**src/rtl/proc_pkg.sv**
```systemverilog
// Shared definitions for the teaching-processor front end: opcodes,
// instruction field positions and a width-generic field extractor.
package proc_pkg;

  localparam int OPC_W_DEF = 4;

  typedef enum logic [OPC_W_DEF-1:0] {
    OPC_NOP = 4'h0,
    OPC_ADD = 4'h1,
    OPC_SUB = 4'h2,
    OPC_AND = 4'h3,
    OPC_OR  = 4'h4,
    OPC_XOR = 4'h5,
    OPC_LD  = 4'h6,
    OPC_ST  = 4'h7
  } opcode_e;

  // Field positions in units of AW bits, counted from the LSB.
  // Layout MSB->LSB: opcode, rd, rs1, rs2.
  localparam int FLD_RS2 = 0;
  localparam int FLD_RS1 = 1;
  localparam int FLD_RD  = 2;
  localparam int FLD_OPC = 3;

  // Pull a w-bit field starting at idx*aw out of an instruction word.
  // Callers truncate the result to the field width; no sign extension.
  function automatic logic [31:0] get_field(input logic [63:0] word,
                                            input int aw, input int idx,
                                            input int w);
    logic [63:0] sh;
    sh = word >> (idx * aw);
    return 32'(sh & ((64'd1 << w) - 64'd1));
  endfunction

endpackage

```
**src/rtl/regfile_2r1w.sv**
```systemverilog
// Two-read/one-write register file: combinational reads, synchronous
// write, whole array cleared on reset. Optional hard-wired zero register.
module regfile_2r1w #(
  parameter int DATA_W   = 16,
  parameter int NREGS    = 16,
  parameter bit ZERO_REG = 1'b1,
  localparam int AW      = $clog2(NREGS)
) (
  input  logic              clk,
  input  logic              rst_n,
  input  logic [AW-1:0]     raddr1,
  input  logic [AW-1:0]     raddr2,
  output logic [DATA_W-1:0] rdata1,
  output logic [DATA_W-1:0] rdata2,
  input  logic              we,
  input  logic [AW-1:0]     waddr,
  input  logic [DATA_W-1:0] wdata
);

  logic [DATA_W-1:0] mem [NREGS];

  // Write port; index 0 is dropped when it is the zero register.
  always_ff @(posedge clk or negedge rst_n) begin
    if (!rst_n) begin
      for (int i = 0; i < NREGS; i++) mem[i] <= '0;
    end else if (we && !(ZERO_REG && waddr == '0)) begin
      mem[waddr] <= wdata;
    end
  end

  // Asynchronous read ports.
  always_comb begin
    rdata1 = (ZERO_REG && raddr1 == '0) ? '0 : mem[raddr1];
    rdata2 = (ZERO_REG && raddr2 == '0) ? '0 : mem[raddr2];
  end

endmodule

```
**src/rtl/ir_regfile_stage.sv**
```systemverilog
// Instruction register + register-file read stage. One-entry output
// buffer with write-back forwarding at accept and operand refresh
// while the bundle is stalled.
module ir_regfile_stage
  import proc_pkg::*;
#(
  parameter int DATA_W   = 16,
  parameter int NREGS    = 16,
  parameter int OPC_W    = 4,
  parameter bit ZERO_REG = 1'b1,
  localparam int AW      = $clog2(NREGS),
  localparam int INSTR_W = OPC_W + 3 * AW
) (
  input  logic               clk,
  input  logic               rst_n,
  input  logic               instr_valid,
  output logic               instr_ready,
  input  logic [INSTR_W-1:0] instr,
  input  logic               wb_en,
  input  logic [AW-1:0]      wb_addr,
  input  logic [DATA_W-1:0]  wb_data,
  output logic               out_valid,
  input  logic               out_ready,
  output logic [OPC_W-1:0]   out_opcode,
  output logic [AW-1:0]      out_rd,
  output logic [DATA_W-1:0]  out_rs1_val,
  output logic [DATA_W-1:0]  out_rs2_val
);

  typedef struct packed {
    logic [OPC_W-1:0] opc;
    logic [AW-1:0]    rd;
    logic [AW-1:0]    rs1;
    logic [AW-1:0]    rs2;
  } dec_t;

  dec_t              d_in, d_q;
  logic [DATA_W-1:0] rf_rd1, rf_rd2;
  logic              accept, stall, wb_live;
  logic              fwd1, fwd2, hit1, hit2;

  // Field split of the incoming word.
  always_comb begin
    d_in.opc = OPC_W'(get_field(64'(instr), AW, FLD_OPC, OPC_W));
    d_in.rd  = AW'(get_field(64'(instr), AW, FLD_RD, AW));
    d_in.rs1 = AW'(get_field(64'(instr), AW, FLD_RS1, AW));
    d_in.rs2 = AW'(get_field(64'(instr), AW, FLD_RS2, AW));
  end

  regfile_2r1w #(.DATA_W(DATA_W), .NREGS(NREGS), .ZERO_REG(ZERO_REG)) u_rf (
    .clk    (clk),
    .rst_n  (rst_n),
    .raddr1 (d_in.rs1),
    .raddr2 (d_in.rs2),
    .rdata1 (rf_rd1),
    .rdata2 (rf_rd2),
    .we     (wb_en),
    .waddr  (wb_addr),
    .wdata  (wb_data)
  );

  assign instr_ready = !out_valid || out_ready;
  assign accept      = instr_valid && instr_ready;
  assign stall       = out_valid && !out_ready;

  // A write that actually lands in the file (zero register excluded).
  assign wb_live = wb_en && !(ZERO_REG && wb_addr == '0);
  assign fwd1    = wb_live && wb_addr == d_in.rs1;
  assign fwd2    = wb_live && wb_addr == d_in.rs2;
  assign hit1    = wb_live && wb_addr == d_q.rs1;
  assign hit2    = wb_live && wb_addr == d_q.rs2;

  // Output buffer: load on accept, refresh held operands on stall, drain.
  always_ff @(posedge clk or negedge rst_n) begin
    if (!rst_n) begin
      d_q         <= '0;
      out_valid   <= 1'b0;
      out_rs1_val <= '0;
      out_rs2_val <= '0;
    end else if (accept) begin
      d_q         <= d_in;
      out_valid   <= 1'b1;
      out_rs1_val <= fwd1 ? wb_data : rf_rd1;
      out_rs2_val <= fwd2 ? wb_data : rf_rd2;
    end else begin
      if (out_ready) out_valid <= 1'b0;
      if (stall && hit1) out_rs1_val <= wb_data;
      if (stall && hit2) out_rs2_val <= wb_data;
    end
  end

  assign out_opcode = d_q.opc;
  assign out_rd     = d_q.rd;

endmodule

```
**config.mk**
```make
export PLATFORM = asap7
export DESIGN_NAME = ir_regfile_stage
export DESIGN_NICKNAME = d
export VERILOG_FILES = /design/src/rtl/proc_pkg.sv /design/src/rtl/regfile_2r1w.sv /design/src/rtl/ir_regfile_stage.sv
export SDC_FILE = /design/constraint.sdc
export NUM_CORES = 1
export LEC_CHECK = 0
export BUFFER_PORTS_ARGS = -buffer_cell BUFx2_ASAP7_75t_R
export CAP_MARGIN = 15
export CORE_UTILIZATION = 39
export CORNER = TC
export DETAILED_ROUTE_END_ITERATION = 10
export GPL_ROUTABILITY_DRIVEN = 1
export GPL_TIMING_DRIVEN = 1
export PLACE_DENSITY = 0.54
export SETUP_SLACK_MARGIN = 5.0
export SKIP_LAST_GASP = 1
export SYNTH_ARGS = -nofsm -noshare
export SYNTH_HDL_FRONTEND = slang
export SYNTH_HIERARCHICAL = 1
export SYNTH_MINIMUM_KEEP_SIZE = 0
export SYNTH_SLANG_ARGS = --single-unit
```
**constraint.sdc**
```tcl
# times in ps, capacitances in fF
create_clock -name clk -period 540 [get_ports clk]
set_clock_uncertainty 5 [all_clocks]
set_input_delay 0 -clock clk [delete_from_list [all_inputs] [get_ports clk]]
set_output_delay 0 -clock clk [all_outputs]
set_load 10 [all_outputs]
```
After elaboration in Yosys (flattened, before gate mapping):

Index checks and enable logic that the tools add are counted.

* output and inout bits: 42
* word-level logic and storage cells: 73
* memories kept: 0
* memory bits (read-only): 0
* bits of input ports: 41
* bits in registers: 305
* bits in writable memories: 0
* bits in latches: 0

* bitwise logic cells: 3
* div/mod/pow operators: 0
* equality and inequality tests: 4
* $mul: 0
* multiplexer cells: 19
* shift-type cells: 0
* reductions and logical operators: 20
* add/subtract/negate cells: 0
* magnitude comparators: 4

Operator list (number)
* $bwmux 256: 1
* $mux 16: 13
* $bmux 16 s4: 2
* $demux 16 s4: 1
* $eq 4x4->1: 4
* $ge 5x5->1 const B: 3
* $not 4->5: 3
* $logic_not 4->1: 3
* $logic_and 1x1->1: 10
* $reduce_bool 2->1: 3
* $lt 5x1->1 const B: 1
* $logic_not 1->1: 3
* $mux 1: 2
* $logic_or 1x1->1: 1

Depth between registers and ports, before layout:

Gate-level depths: netlist of the first run.

* depth after elaboration: 7
* mapped depth: 10
* mapped depth without buffers: 7

Cells and area by module:

The synthesis of the first run kept the hierarchy.

By module, submodules not included
* regfile_2r1w: cells each 1680, area each 223.978 um^2, instances 1, seq. area each 90.979 um^2
* ir_regfile_stage: cells each 363, area each 49.426 um^2, instances 1, seq. area each 18.575 um^2

Worst setup path after synthesis of the first run:

OpenSTA, ideal clock, no wires.

* path kind: flip-flop to flip-flop
* from: register u_rf/mem[8] (netlist name)
* to: register out_rs2_val[8]
* buffers on the path: 0
* period minus slack after synthesis: 270.4 ps
* stages on the path, launching flop included: 8
* data required time: 526.5 ps
* slack: 269.6 ps
* library setup time: 8.5 ps
* arrival time: 256.9 ps
* cell sequence: DFFASRHQNx1 > NAND2x1 > OA211x2 > OR3x1 > AO33x2 > OR2x2 > AO21x1 > OA211x2

* word-level cells in the longest chain between the ends: 6

Ends and longest elaborated chain
* start, declared: RTL line regfile_2r1w.sv:20 `logic [DATA_W-1:0] mem [NREGS];`
* start signal, assigned by index: RTL line regfile_2r1w.sv:27 `mem[waddr] <= wdata;`
* $bmux 16 s4: RTL line regfile_2r1w.sv:34 `rdata2 = (ZERO_REG && raddr2 == '0) ? '0 : mem[raddr2];`
* $mux 16 (implied by the code) (2 in series): RTL line regfile_2r1w.sv:34
* $mux 16: RTL line regfile_2r1w.sv:34
* via rf_rd2[8]: RTL line ir_regfile_stage.sv:38 `logic [DATA_W-1:0] rf_rd1, rf_rd2;`
* $mux 16: RTL line ir_regfile_stage.sv:84 `out_rs2_val <= fwd2 ? wb_data : rf_rd2;`
* $mux 16: RTL line ir_regfile_stage.sv:80 `end else if (accept) begin`
* end signal, assigned: RTL line ir_regfile_stage.sv:84
* end signal, assigned: RTL line ir_regfile_stage.sv:88 `if (stall && hit2) out_rs2_val <= wb_data;`
* end, declared: RTL line ir_regfile_stage.sv:27 `output logic [DATA_W-1:0] out_rs2_val`

The timed path passes the listed nets, and every way through them passes these cells. The select of a mux whose other input is x is not followed.
A chain may end at the register's enable or synchronous reset.

Worst setup path in the final report of the first run:

* from: register d_q[7] (netlist name)
* to: register out_rs1_val[8]

* word-level cells in the longest chain between the ends: 4

Ends and longest elaborated chain
* start, declared: RTL line ir_regfile_stage.sv:37 `dec_t d_in, d_q;`
* start signal, assigned: RTL line ir_regfile_stage.sv:81 `d_q <= d_in;`
* $eq 4x4->1: RTL line ir_regfile_stage.sv:70 `assign hit1 = wb_live && wb_addr == d_q.rs1;`
* $logic_and 1x1->1: RTL line ir_regfile_stage.sv:70
* $logic_and 1x1->1: RTL line ir_regfile_stage.sv:87 `if (stall && hit1) out_rs1_val <= wb_data;`
* $reduce_bool 2->1 (no source line)
* end signal, assigned: RTL line ir_regfile_stage.sv:83 `out_rs1_val <= fwd1 ? wb_data : rf_rd1;`
* end signal, assigned: RTL line ir_regfile_stage.sv:87
* end, declared: RTL line ir_regfile_stage.sv:26 `output logic [DATA_W-1:0] out_rs1_val,`

No other way between the ends.

==> flow_metrics.env, run 1 <==
export IMPL_cts_root_buf="BUFx8"
export IMPL_fmax_ghz=2.76
export IMPL_cts_setup_buffers=0
export IMPL_synthTopCellsByCount="NAND2x1, DFFASRHQNx1, OA21x2"
export IMPL_ff2ff_path_depth=4
export IMPL_critPathMaxStageDelay_ps=87
export IMPL_violations="hold timing"
export IMPL_yosys_area_top_type="DFFASRHQNx1"
export IMPL_r2r_end="out_rs1_val[8]"
export IMPL_crit_fanout=17
export IMPL_worst_ep_arrival_time_ps=425
export IMPL_num_rows=97
export IMPL_crit_path_start_kind="flop"
export IMPL_cts_buffers_inserted=19
export IMPL_syn_area_per_cell_um2=0.134
export IMPL_synth_cell_types=37
export IMPL_remaining_drc_errors=0
export IMPL_ios=83
export IMPL_gp_congestion=0.588
export IMPL_drt_iter0_drc=565
export IMPL_yosysWarnings=33
export IMPL_r2r_slack_ps=178
export IMPL_synthToLayoutAreaGrowth_pct=10.2
export IMPL_slew_violations=0
export IMPL_cts_tree="done"
export IMPL_yosysSeqAreaShare_pct=40.1
export IMPL_required_ps=603
export IMPL_fin_crit_ps=362
export IMPL_worst_pin_slew_ps=287
export IMPL_wl_per_cell_um=3.19
export IMPL_critPathCaptureType="flop"
export IMPL_n_antenna_cell=0
export IMPL_dp_hpwl_um=5160
export IMPL_grt_pass1_vias=18400
export IMPL_synth_area_leaders="DFFASRHQNx1, NAND2x1, OA21x2"
export IMPL_insertion_delay_ps=93
export IMPL_utilization_pct=43.6
export IMPL_grt_usage_pct=12.3
export IMPL_htreeDepth=1
export IMPL_critical_path_cell_chain="XNOR2x1 -> OR4x2 -> OAI21x1 -> OA211x2"
export IMPL_fp_dieW_um=28.5
export IMPL_p_per_area_mw_per_mm2=7150
export IMPL_worstSetupStartpoint="d_q[7]"
export IMPL_layout_drive_gt1_share_pct=35.9
export IMPL_ys_seq_elements=289
export IMPL_finalPower_mw=2.15
export IMPL_setup_viol_count_final=0
export IMPL_die_y_um=28.5
export IMPL_holdWs_ps=-3.87
export IMPL_rsz0062_at_grt="no"
export IMPL_syn_area_um2=273
export IMPL_cp_slowest_cell="OAI21x1"
export IMPL_grt_start_max_net_pins=83
export IMPL_grt_pass1_wl_um=12000
export IMPL_wl_m3_um=4180
export IMPL_cts_buffer_depth=3
export IMPL_maxCapViolations=0
export IMPL_r2r_start="d_q[7]"
export IMPL_postSynth_asyncResetShare_pct=100
export IMPL_hold_viol_final=1
export IMPL_via_per_inst=8.13
export IMPL_slew_headroom_pct=10.2
export IMPL_fin_ws_ps=178
export IMPL_critPathCapture="out_rs1_val[8]"
export IMPL_final_setup_tns_ps=0
export IMPL_yosysMostFrequentCell="NAND2x1"
export IMPL_syn_inst=2043
export IMPL_core_um2=692
export IMPL_fin_nets=2437
export IMPL_finalCritPeriodShare_pct=67.1
export IMPL_ir_drop_v=0.00279
export IMPL_crit_type="flop to flop"
export IMPL_place_ws_ps=169
export IMPL_holdCritPathClass="input port to async pin"
export IMPL_overflow=0
export IMPL_vias=21600
export IMPL_p_leak_nw=202
export IMPL_port_buffer_count=82
export IMPL_drtPass1Iterations=5
export IMPL_wl_um=8460
export IMPL_synth_main_ff_cell="DFFASRHQNx1"
export IMPL_m4_length_um=899
export IMPL_yosysTopAreaCellShare_pct=40.1
export IMPL_initial_utilization_pct=39.5
export IMPL_dieArea_um2=811
export IMPL_ant_nets=0
export IMPL_drt_m2_wl_um=3150
export IMPL_status="finished with violations"
export IMPL_clk_pin_slew_worst_paths_ps=18
export IMPL_clock_sinks=289
[cell usage in the layout (no fill, tap or decap), types with 3 or more instances in the layout]
cell type,instances
BUFx16f,16
BUFx2,205
XNOR2x2,8
OAI21x1,3
INVx1,169
OA33x2,32
OR4x2,4
AO221x1,32
BUFx10,4
INVx2,3
OR5x1,5
TIEHIx1,289
OR3x1,65
AND3x4,4
BUFx8,7
OR2x2,65
OR4x1,5
AO21x1,192
INVx3,3
XOR2x2,6
NOR2x1,123
OA211x2,160
BUFx6f,10
OA21x2,225
XNOR2x1,8
AO33x2,32
BUFx3,28
NAND2x1,359
DFFASRHQNx1,289
AND2x2,44
[metrics by stage]
stage / cells / hold slack [ps] / cell area [µm²]
after detailed placement: 2495 / 13.7 / 285
final: 2652 / -3.87 / 301
after global placement: 2495 / 16.6 / 285
after global routing: 2652 / 0.850 / 301
after CTS: 2651 / 0.310 / 301
after floorplan: 2330 / -26.2 / 286
[what timing repair did]
item,4_1_cts,5_1_grt
endpoints found under the setup margin,0,0
endpoints found under the hold margin,401,6
hold buffers,122,1
[cells by family after synthesis]
group	share of synthesized area, %
xor gates and xnor gates	1.46
and+or+nand+nor	22.2
AOI/OAI and AO/OA	26.7
other	0.0320
buffers and inverters	9.54
DFF	40.1
[routing by layer]
| layer | GRT usage [%] | vias to the layer above | share of wire [%] |
|---|---|---|---|
| M7 | 0 | - | 0 |
| M6 | 0 | 0 | 0 |
| M5 | 1.91 | 2 | 2.7 |
| M4 | 2.43 | 165 | 11 |
| M3 | 25.7 | 1605 | 49 |
| M2 | 29.7 | 12400 | 37 |
| M1 | - | 7376 | - |
[registers in the layout (all words and copies together) (netlist names)]
signal and flops:
out_rs1_val 16, out_rd 4, u_rf/mem 240, d_q 8, out_rs2_val 16, out_valid 1, out_opcode 4
[worst max-delay path: cells and delay by family, from the launching register on]
kind	cells	cell delay (ps)
AO/OA/AOI/OAI	2	139
AND/OR/NAND/NOR	1	80
flip-flops	1	72
XOR/XNOR	1	28
[where the power goes]
group          total, mW  switching [mW]  internal, mW
registers          0.888           0.129         0.759
logic              0.741           0.370         0.371
clock network      0.524           0.246         0.278
[area by class of cell]
type / count / area, µm²
inverters: 174 / 7.73
well taps: 243 / 7.09
flip-flops and latches: 289 / 110
clock inverters: 5 / 0.496
clock buffers: 29 / 7.12
tie cells: 289 / 12.6
multi-input cells: 1381 / 138
fillers: 3561 / 390
repair buffers: 242 / 19.0
[how the worst min path moves through the flow]
stage / cells after the start / slack [ps] / endpoint / from
2_1_floorplan: 0 / -26 / d_q[0] / rst_n
3_3_place_gp: 1 / 17 / u_rf/mem[47] / rst_n
3_5_place_dp: 1 / 14 / u_rf/mem[47] / rst_n
4_1_cts: 4 / 0.3 / d_q[6] / instr[6]
5_1_grt: 4 / 0.9 / d_q[6] / instr[6]
6_report: 6 / -4 / u_rf/mem[189] / rst_n
Note: power is estimated with default switching activity, not from simulation.
==> run 2: changes to the inputs <==
==> constraint.sdc (replaced) <==
# times in ps, capacitances in fF
create_clock -name clk -period 360 [get_ports clk]
set_clock_uncertainty 5 [all_clocks]
set_input_delay 0 -clock clk [delete_from_list [all_inputs] [get_ports clk]]
set_output_delay 0 -clock clk [all_outputs]
set_load 10 [all_outputs]
==> run 2 against run 1 <==
Against the previous run: the flow now finishes without violations; critical path depth up 2; wire length up 0.82%; core utilization grew 0.63 points; cell count increased by 1.5%; fmax grew 17%; critical endpoint is now out_opcode[2]; largest cell class unchanged; largest power group unchanged.
==> flow_metrics.env, run 2 (synthesis gave the netlist of run 1 again) <==
export IMPL_layout_drive_gt1_share_pct=37.0
export IMPL_clock_sinks=289
export IMPL_final_setup_tns_ps=0
export IMPL_wl_um=8530
export IMPL_via_per_inst=8.17
export IMPL_top_regs="u_rf/mem (240), out_rs1_val (16), out_rs2_val (16)"
export IMPL_hold_buffers=130
export IMPL_drtPass1Iterations=5
export IMPL_p_per_area_mw_per_mm2=10600
export IMPL_cts_tree="done"
export IMPL_ir_drop_v=0.00749
export IMPL_final_cells=2693
export IMPL_fp_dieW_um=28.5
export IMPL_grt_pass1_wl_um=12100
export IMPL_core_um2=692
export IMPL_cpMostUsedCell="BUFx2"
export IMPL_place_area_um2=288
export IMPL_worst_pin_slew_ps=279
export IMPL_cp_slowest_cell="DFFASRHQNx1"
export IMPL_holdCritPathClass="input port to flop"
export IMPL_wl_per_cell_um=3.17
export IMPL_overflow=0
export IMPL_vias=22000
export IMPL_crit_path_start_kind="flop"
export IMPL_top_register="u_rf/mem"
export IMPL_grt_start_max_net_pins=88
export IMPL_hold_viol_final=0
export IMPL_ff2ff_path_depth=6
export IMPL_die_y_um=28.5
export IMPL_port_buffer_count=82
export IMPL_slew_headroom_pct=12.9
export IMPL_drt_iter0_drc=629
export IMPL_fin_nets=2479
export IMPL_grt_pass1_vias=18700
export IMPL_insertion_delay_ps=94
export IMPL_crit_type="flop to flop"
export IMPL_fin_ws_ps=50.9
export IMPL_wl_m3_um=4030
export IMPL_p_leak_nw=208
export IMPL_status="finished clean"
export IMPL_r2r_start="out_valid"
export IMPL_dieArea_um2=811
export IMPL_num_rows=97
export IMPL_synthToLayoutAreaGrowth_pct=11.8
export IMPL_cts_buffers_inserted=19
export IMPL_cts_buffer_depth=3
export IMPL_ios=83
export IMPL_gp_congestion=0.580
export IMPL_final_cell_mix="NAND2x1, DFFASRHQNx1, TIEHIx1"
export IMPL_final_common_cell="NAND2x1"
export IMPL_place_ws_ps=39.2
export IMPL_dp_hpwl_um=5220
export IMPL_n_antenna_cell=0
export IMPL_worstSetupStartpoint="out_valid"
export IMPL_clk_pin_slew_worst_paths_ps=24
export IMPL_initial_utilization_pct=39.5
export IMPL_slew_violations=0
export IMPL_multiInputGateArea_um2=138
export IMPL_r2r_end="out_opcode[2]"
export IMPL_htreeDepth=1
export IMPL_numPlacedInstances=2530
export IMPL_cts_root_buf="BUFx8"
export IMPL_grt_usage_pct=12.4
export IMPL_setup_viol_count_final=0
export IMPL_fillers=3549
export IMPL_critPathCapture="out_opcode[2]"
export IMPL_fmax_ghz=3.24
export IMPL_holdWs_ps=3.27
export IMPL_remaining_drc_errors=0
export IMPL_m4_length_um=1020
export IMPL_rsz0062_at_grt="no"
export IMPL_drt_m2_wl_um=3280
export IMPL_required_ps=427
export IMPL_finalPower_mw=3.23
export IMPL_critPathMaxStageDelay_ps=72
export IMPL_final_seq_area_um2=110
export IMPL_crit_fanout=24
export IMPL_fin_crit_ps=309
export IMPL_r2r_slack_ps=51
export IMPL_finalInstanceArea_um2=306
export IMPL_maxCapViolations=0
export IMPL_critPathCaptureType="flop"
export IMPL_ant_nets=0
export IMPL_worst_ep_arrival_time_ps=376
export IMPL_critical_path_cell_chain="OA21x2 -> BUFx3 -> AND2x2 -> BUFx2 -> AO21x1 -> BUFx2"
export IMPL_cts_setup_buffers=0
export IMPL_largest_reg_flops=240
export IMPL_finalCritPeriodShare_pct=85.9
export IMPL_utilization_pct=44.2
[run 2: changes by cell type in the layout (fill, tap and decap cells not counted), sizes merged]
| cell | change |
|---|---|
| BUF | +41 |
| CKINVDC | +1 |
| INV | -1 |
[run 2: worst max-delay path, delay by kind of cell (launching register included)]
family,cells,cell delay (ps)
flops,1,72
buf+inv,3,93
compound gates,2,79
simple gates,1,33
[run 2: worst min path at each step]
| stage | startpoint | end | slack, ps | depth (start not counted) |
|---|---|---|---|---|
| floorplan | rst_n | d_q[0] | -26 | 0 |
| global placement | rst_n | u_rf/mem[223] | 10 | 1 |
| detailed placement | rst_n | u_rf/mem[207] | 9 | 1 |
| CTS | instr[1] | d_q[1] | 0.7 | 4 |
| global route | instr[1] | d_q[1] | 2 | 4 |
| finish | wb_data[2] | u_rf/mem[98] | 3 | 5 |
[run 2: layer usage]
| metal | GRT usage, % | share of wire (%) | vias up |
|---|---|---|---|
| M3 | 24.7 | 47 | 1703 |
| M4 | 2.84 | 12 | 161 |
| M7 | 0 | 0.023 | - |
| M5 | 1.72 | 2.3 | 6 |
| M1 | - | - | 7456 |
| M6 | 0 | 0.012 | 2 |
| M2 | 31.3 | 38 | 12700 |
[run 2: area by class of cell]
type                       count  share of cell area (%)
tap                          243                    2.32
clock inverter                 5                   0.224
timing repair buffer         284                    7.64
sequential                   289                    35.8
clock buffer                  28                    2.28
inverter                     174                    2.53
multi-input combinational   1381                    45.0
tie                          289                    4.13
[run 2: report_power, final]
group          switching [mW]  leakage [nW]  total [mW]  internal [mW]
logic                   0.562           143        1.13          0.566
clock network           0.364          11.3       0.774          0.410
registers               0.191          54.1        1.33           1.14
==> run 3: changes to the inputs <==
--- a/config.mk
+++ b/config.mk
@@ -7,6 +7,7 @@
 export LEC_CHECK = 0
 export BUFFER_PORTS_ARGS = -buffer_cell BUFx2_ASAP7_75t_R
 export CAP_MARGIN = 15
+export CORE_ASPECT_RATIO = 0.9
 export CORE_UTILIZATION = 39
 export CORNER = TC
 export DETAILED_ROUTE_END_ITERATION = 10
==> run 3 against run 2 <==
Against the previous run: wire length fell by 1.2%; via count up 0.13%; flip-flop and latch count unchanged; first-iteration DRC count up 2.5%; non-clock buffer count unchanged; fmax is 1.9% lower; power down 0.14%; sequential power about the same; cell count decreased by 0.52%; largest cell class unchanged.
==> flow_metrics.env, run 3 (synthesis gave the netlist of run 1 again) <==
export IMPL_n_antenna_cell=0
export IMPL_final_seq_area_um2=110
export IMPL_crit_fanout=16
export IMPL_finalCritPeriodShare_pct=87.5
export IMPL_required_ps=420
export IMPL_grt_pass1_wl_um=11800
export IMPL_ff2ff_path_depth=4
export IMPL_holdPathEnd="u_rf/mem[123]"
export IMPL_clock_sinks=289
export IMPL_final_setup_tns_ps=0
export IMPL_crit_path_start_kind="flop"
export IMPL_pwr_share_clk_pct=23.8
export IMPL_ios=83
export IMPL_status="finished clean"
export IMPL_maxCapViolations=0
export IMPL_via_per_inst=8.23
export IMPL_wl_m3_um=4060
export IMPL_r2r_end="out_rs2_val[3]"
export IMPL_vias=22000
export IMPL_slew_headroom_pct=17.2
export IMPL_holdWs_ps=4.99
export IMPL_rsz0062_at_grt="no"
export IMPL_wl_per_cell_um=3.14
export IMPL_top_regs="u_rf/mem (240), out_rs1_val (16), out_rs2_val (16)"
export IMPL_utilization_pct=44.3
export IMPL_r2r_slack_ps=45
export IMPL_p_sw_share_pct=34.3
export IMPL_cts_setup_buffers=0
export IMPL_port_buffer_count=82
export IMPL_worst_ep_arrival_time_ps=375
export IMPL_ir_drop_v=0.00371
export IMPL_cts_buffers_inserted=18
export IMPL_cts_buffer_depth=3
export IMPL_p_per_area_mw_per_mm2=10500
export IMPL_m4_length_um=973
export IMPL_drt_m2_wl_um=3160
export IMPL_dieArea_um2=811
export IMPL_grt_start_max_net_pins=87
export IMPL_synthToLayoutAreaGrowth_pct=12.0
export IMPL_final_common_cell="NAND2x1"
export IMPL_setup_viol_count_final=0
export IMPL_fin_ws_ps=45.0
export IMPL_insertion_delay_ps=89
export IMPL_layout_drive_gt1_share_pct=36.9
export IMPL_remaining_drc_errors=0
export IMPL_pwr_share_comb_pct=35.0
export IMPL_p_seq_share_pct=41.2
export IMPL_fp_dieW_um=29.9
export IMPL_final_cell_mix="NAND2x1, DFFASRHQNx1, TIEHIx1"
export IMPL_num_rows=92
export IMPL_slew_violations=0
export IMPL_wl_um=8420
export IMPL_fillers=3564
export IMPL_grt_pass1_vias=18500
export IMPL_cts_root_buf="BUFx8"
export IMPL_hold_viol_final=0
export IMPL_grt_usage_pct=12.1
export IMPL_critPathCaptureType="flop"
export IMPL_hold_buffers=127
export IMPL_fmax_ghz=3.17
export IMPL_final_cells=2679
export IMPL_holdPathStages=4
export IMPL_place_ws_ps=39.1
export IMPL_ant_nets=0
export IMPL_holdCritPathClass="input port to flop"
export IMPL_overflow=0
export IMPL_dp_hpwl_um=5210
export IMPL_r2r_start="d_q[0]"
export IMPL_min_from="wb_data[11]"
export IMPL_fin_nets=2478
export IMPL_numPlacedInstances=2521
export IMPL_fin_crit_ps=315
export IMPL_gp_congestion=0.585
export IMPL_cts_tree="done"
export IMPL_core_um2=692
export IMPL_p_switching_mw=1.11
export IMPL_crit_type="flop to flop"
export IMPL_worst_pin_slew_ps=265
export IMPL_p_int_mw=2.12
export IMPL_largest_reg_flops=240
export IMPL_initial_utilization_pct=39.5
export IMPL_top_register="u_rf/mem"
export IMPL_drt_iter0_drc=645
export IMPL_multiInputGateArea_um2=138
export IMPL_p_leak_nw=211
export IMPL_die_y_um=27.1
export IMPL_drtPass1Iterations=5
export IMPL_htreeDepth=1
export IMPL_clk_pin_slew_worst_paths_ps=19
==> run 3: cell count changes in the layout (fill, tap and decap cells not counted) <==
cell and delta:
INVx8 -1, BUFx6f +7, BUFx2 -5, BUFx3 -5
BUFx24 +3, BUFx10 -1, INVx4 +1, CKINVDCx8 -1
==> run 3: cell type report <==
cell class	instances	share of cell area [%]
Clock buffer	27	2.30
Tie cell	289	4.13
Clock inverter	4	0.100
Multi-Input combinational cell	1381	44.9
Tap cell	231	2.20
Sequential cell	289	35.8
Timing Repair Buffer	284	8.04
Inverter	174	2.52
==> run 3: power groups by stage <==
| stage | Combinational (mW) | Sequential [mW] | Clock (mW) |
|---|---|---|---|
| 4_1_cts | 1.12 | 1.33 | 0.774 |
| 3_5_place_dp | 1.08 | 1.35 | 0 |
| 5_1_grt | 1.17 | 1.34 | 0.800 |
| 3_3_place_gp | 1.07 | 1.35 | 0 |
| 2_1_floorplan | 0.929 | 1.32 | 0 |
| 6_report | 1.13 | 1.33 | 0.767 |
==> run 3: per-stage QoR <==
step | power, mW | cell area [µm²]
floorplan | 2.25 | 286
global placement | 2.42 | 290
detailed placement | 2.43 | 290
CTS | 3.22 | 306
global route | 3.31 | 306
finish | 3.23 | 306
==> run 3: worst max-delay path: stages, from the launching register on <==
cell         delay (ps)
DFFASRHQNx1          71
XNOR2x1              27
OR4x2                50
OAI21x1              76
OA211x2              52
==> run 3: layer usage <==
layer / up-vias / part of all wire (%) / GRT usage (%)
M1: 7454 / - / -
M2: 12700 / 38 / 29.3
M3: 1707 / 48 / 24.8
M4: 198 / 12 / 2.82
M5: 2 / 2.6 / 1.83
M6: 0 / 0 / 0
M7: - / 0 / 0
==> run 3: worst max path at each step <==
stage,startpoint,to,cells past startpoint
floorplan,u_rf/mem[8],out_rs2_val[8],7
global placement,instr[4],out_rs1_val[1],9
detailed placement,instr[4],out_rs1_val[1],9
CTS,d_q[0],out_rs2_val[3],4
global route,d_q[0],out_rs2_val[3],4
finish,d_q[0],out_rs2_val[3],4
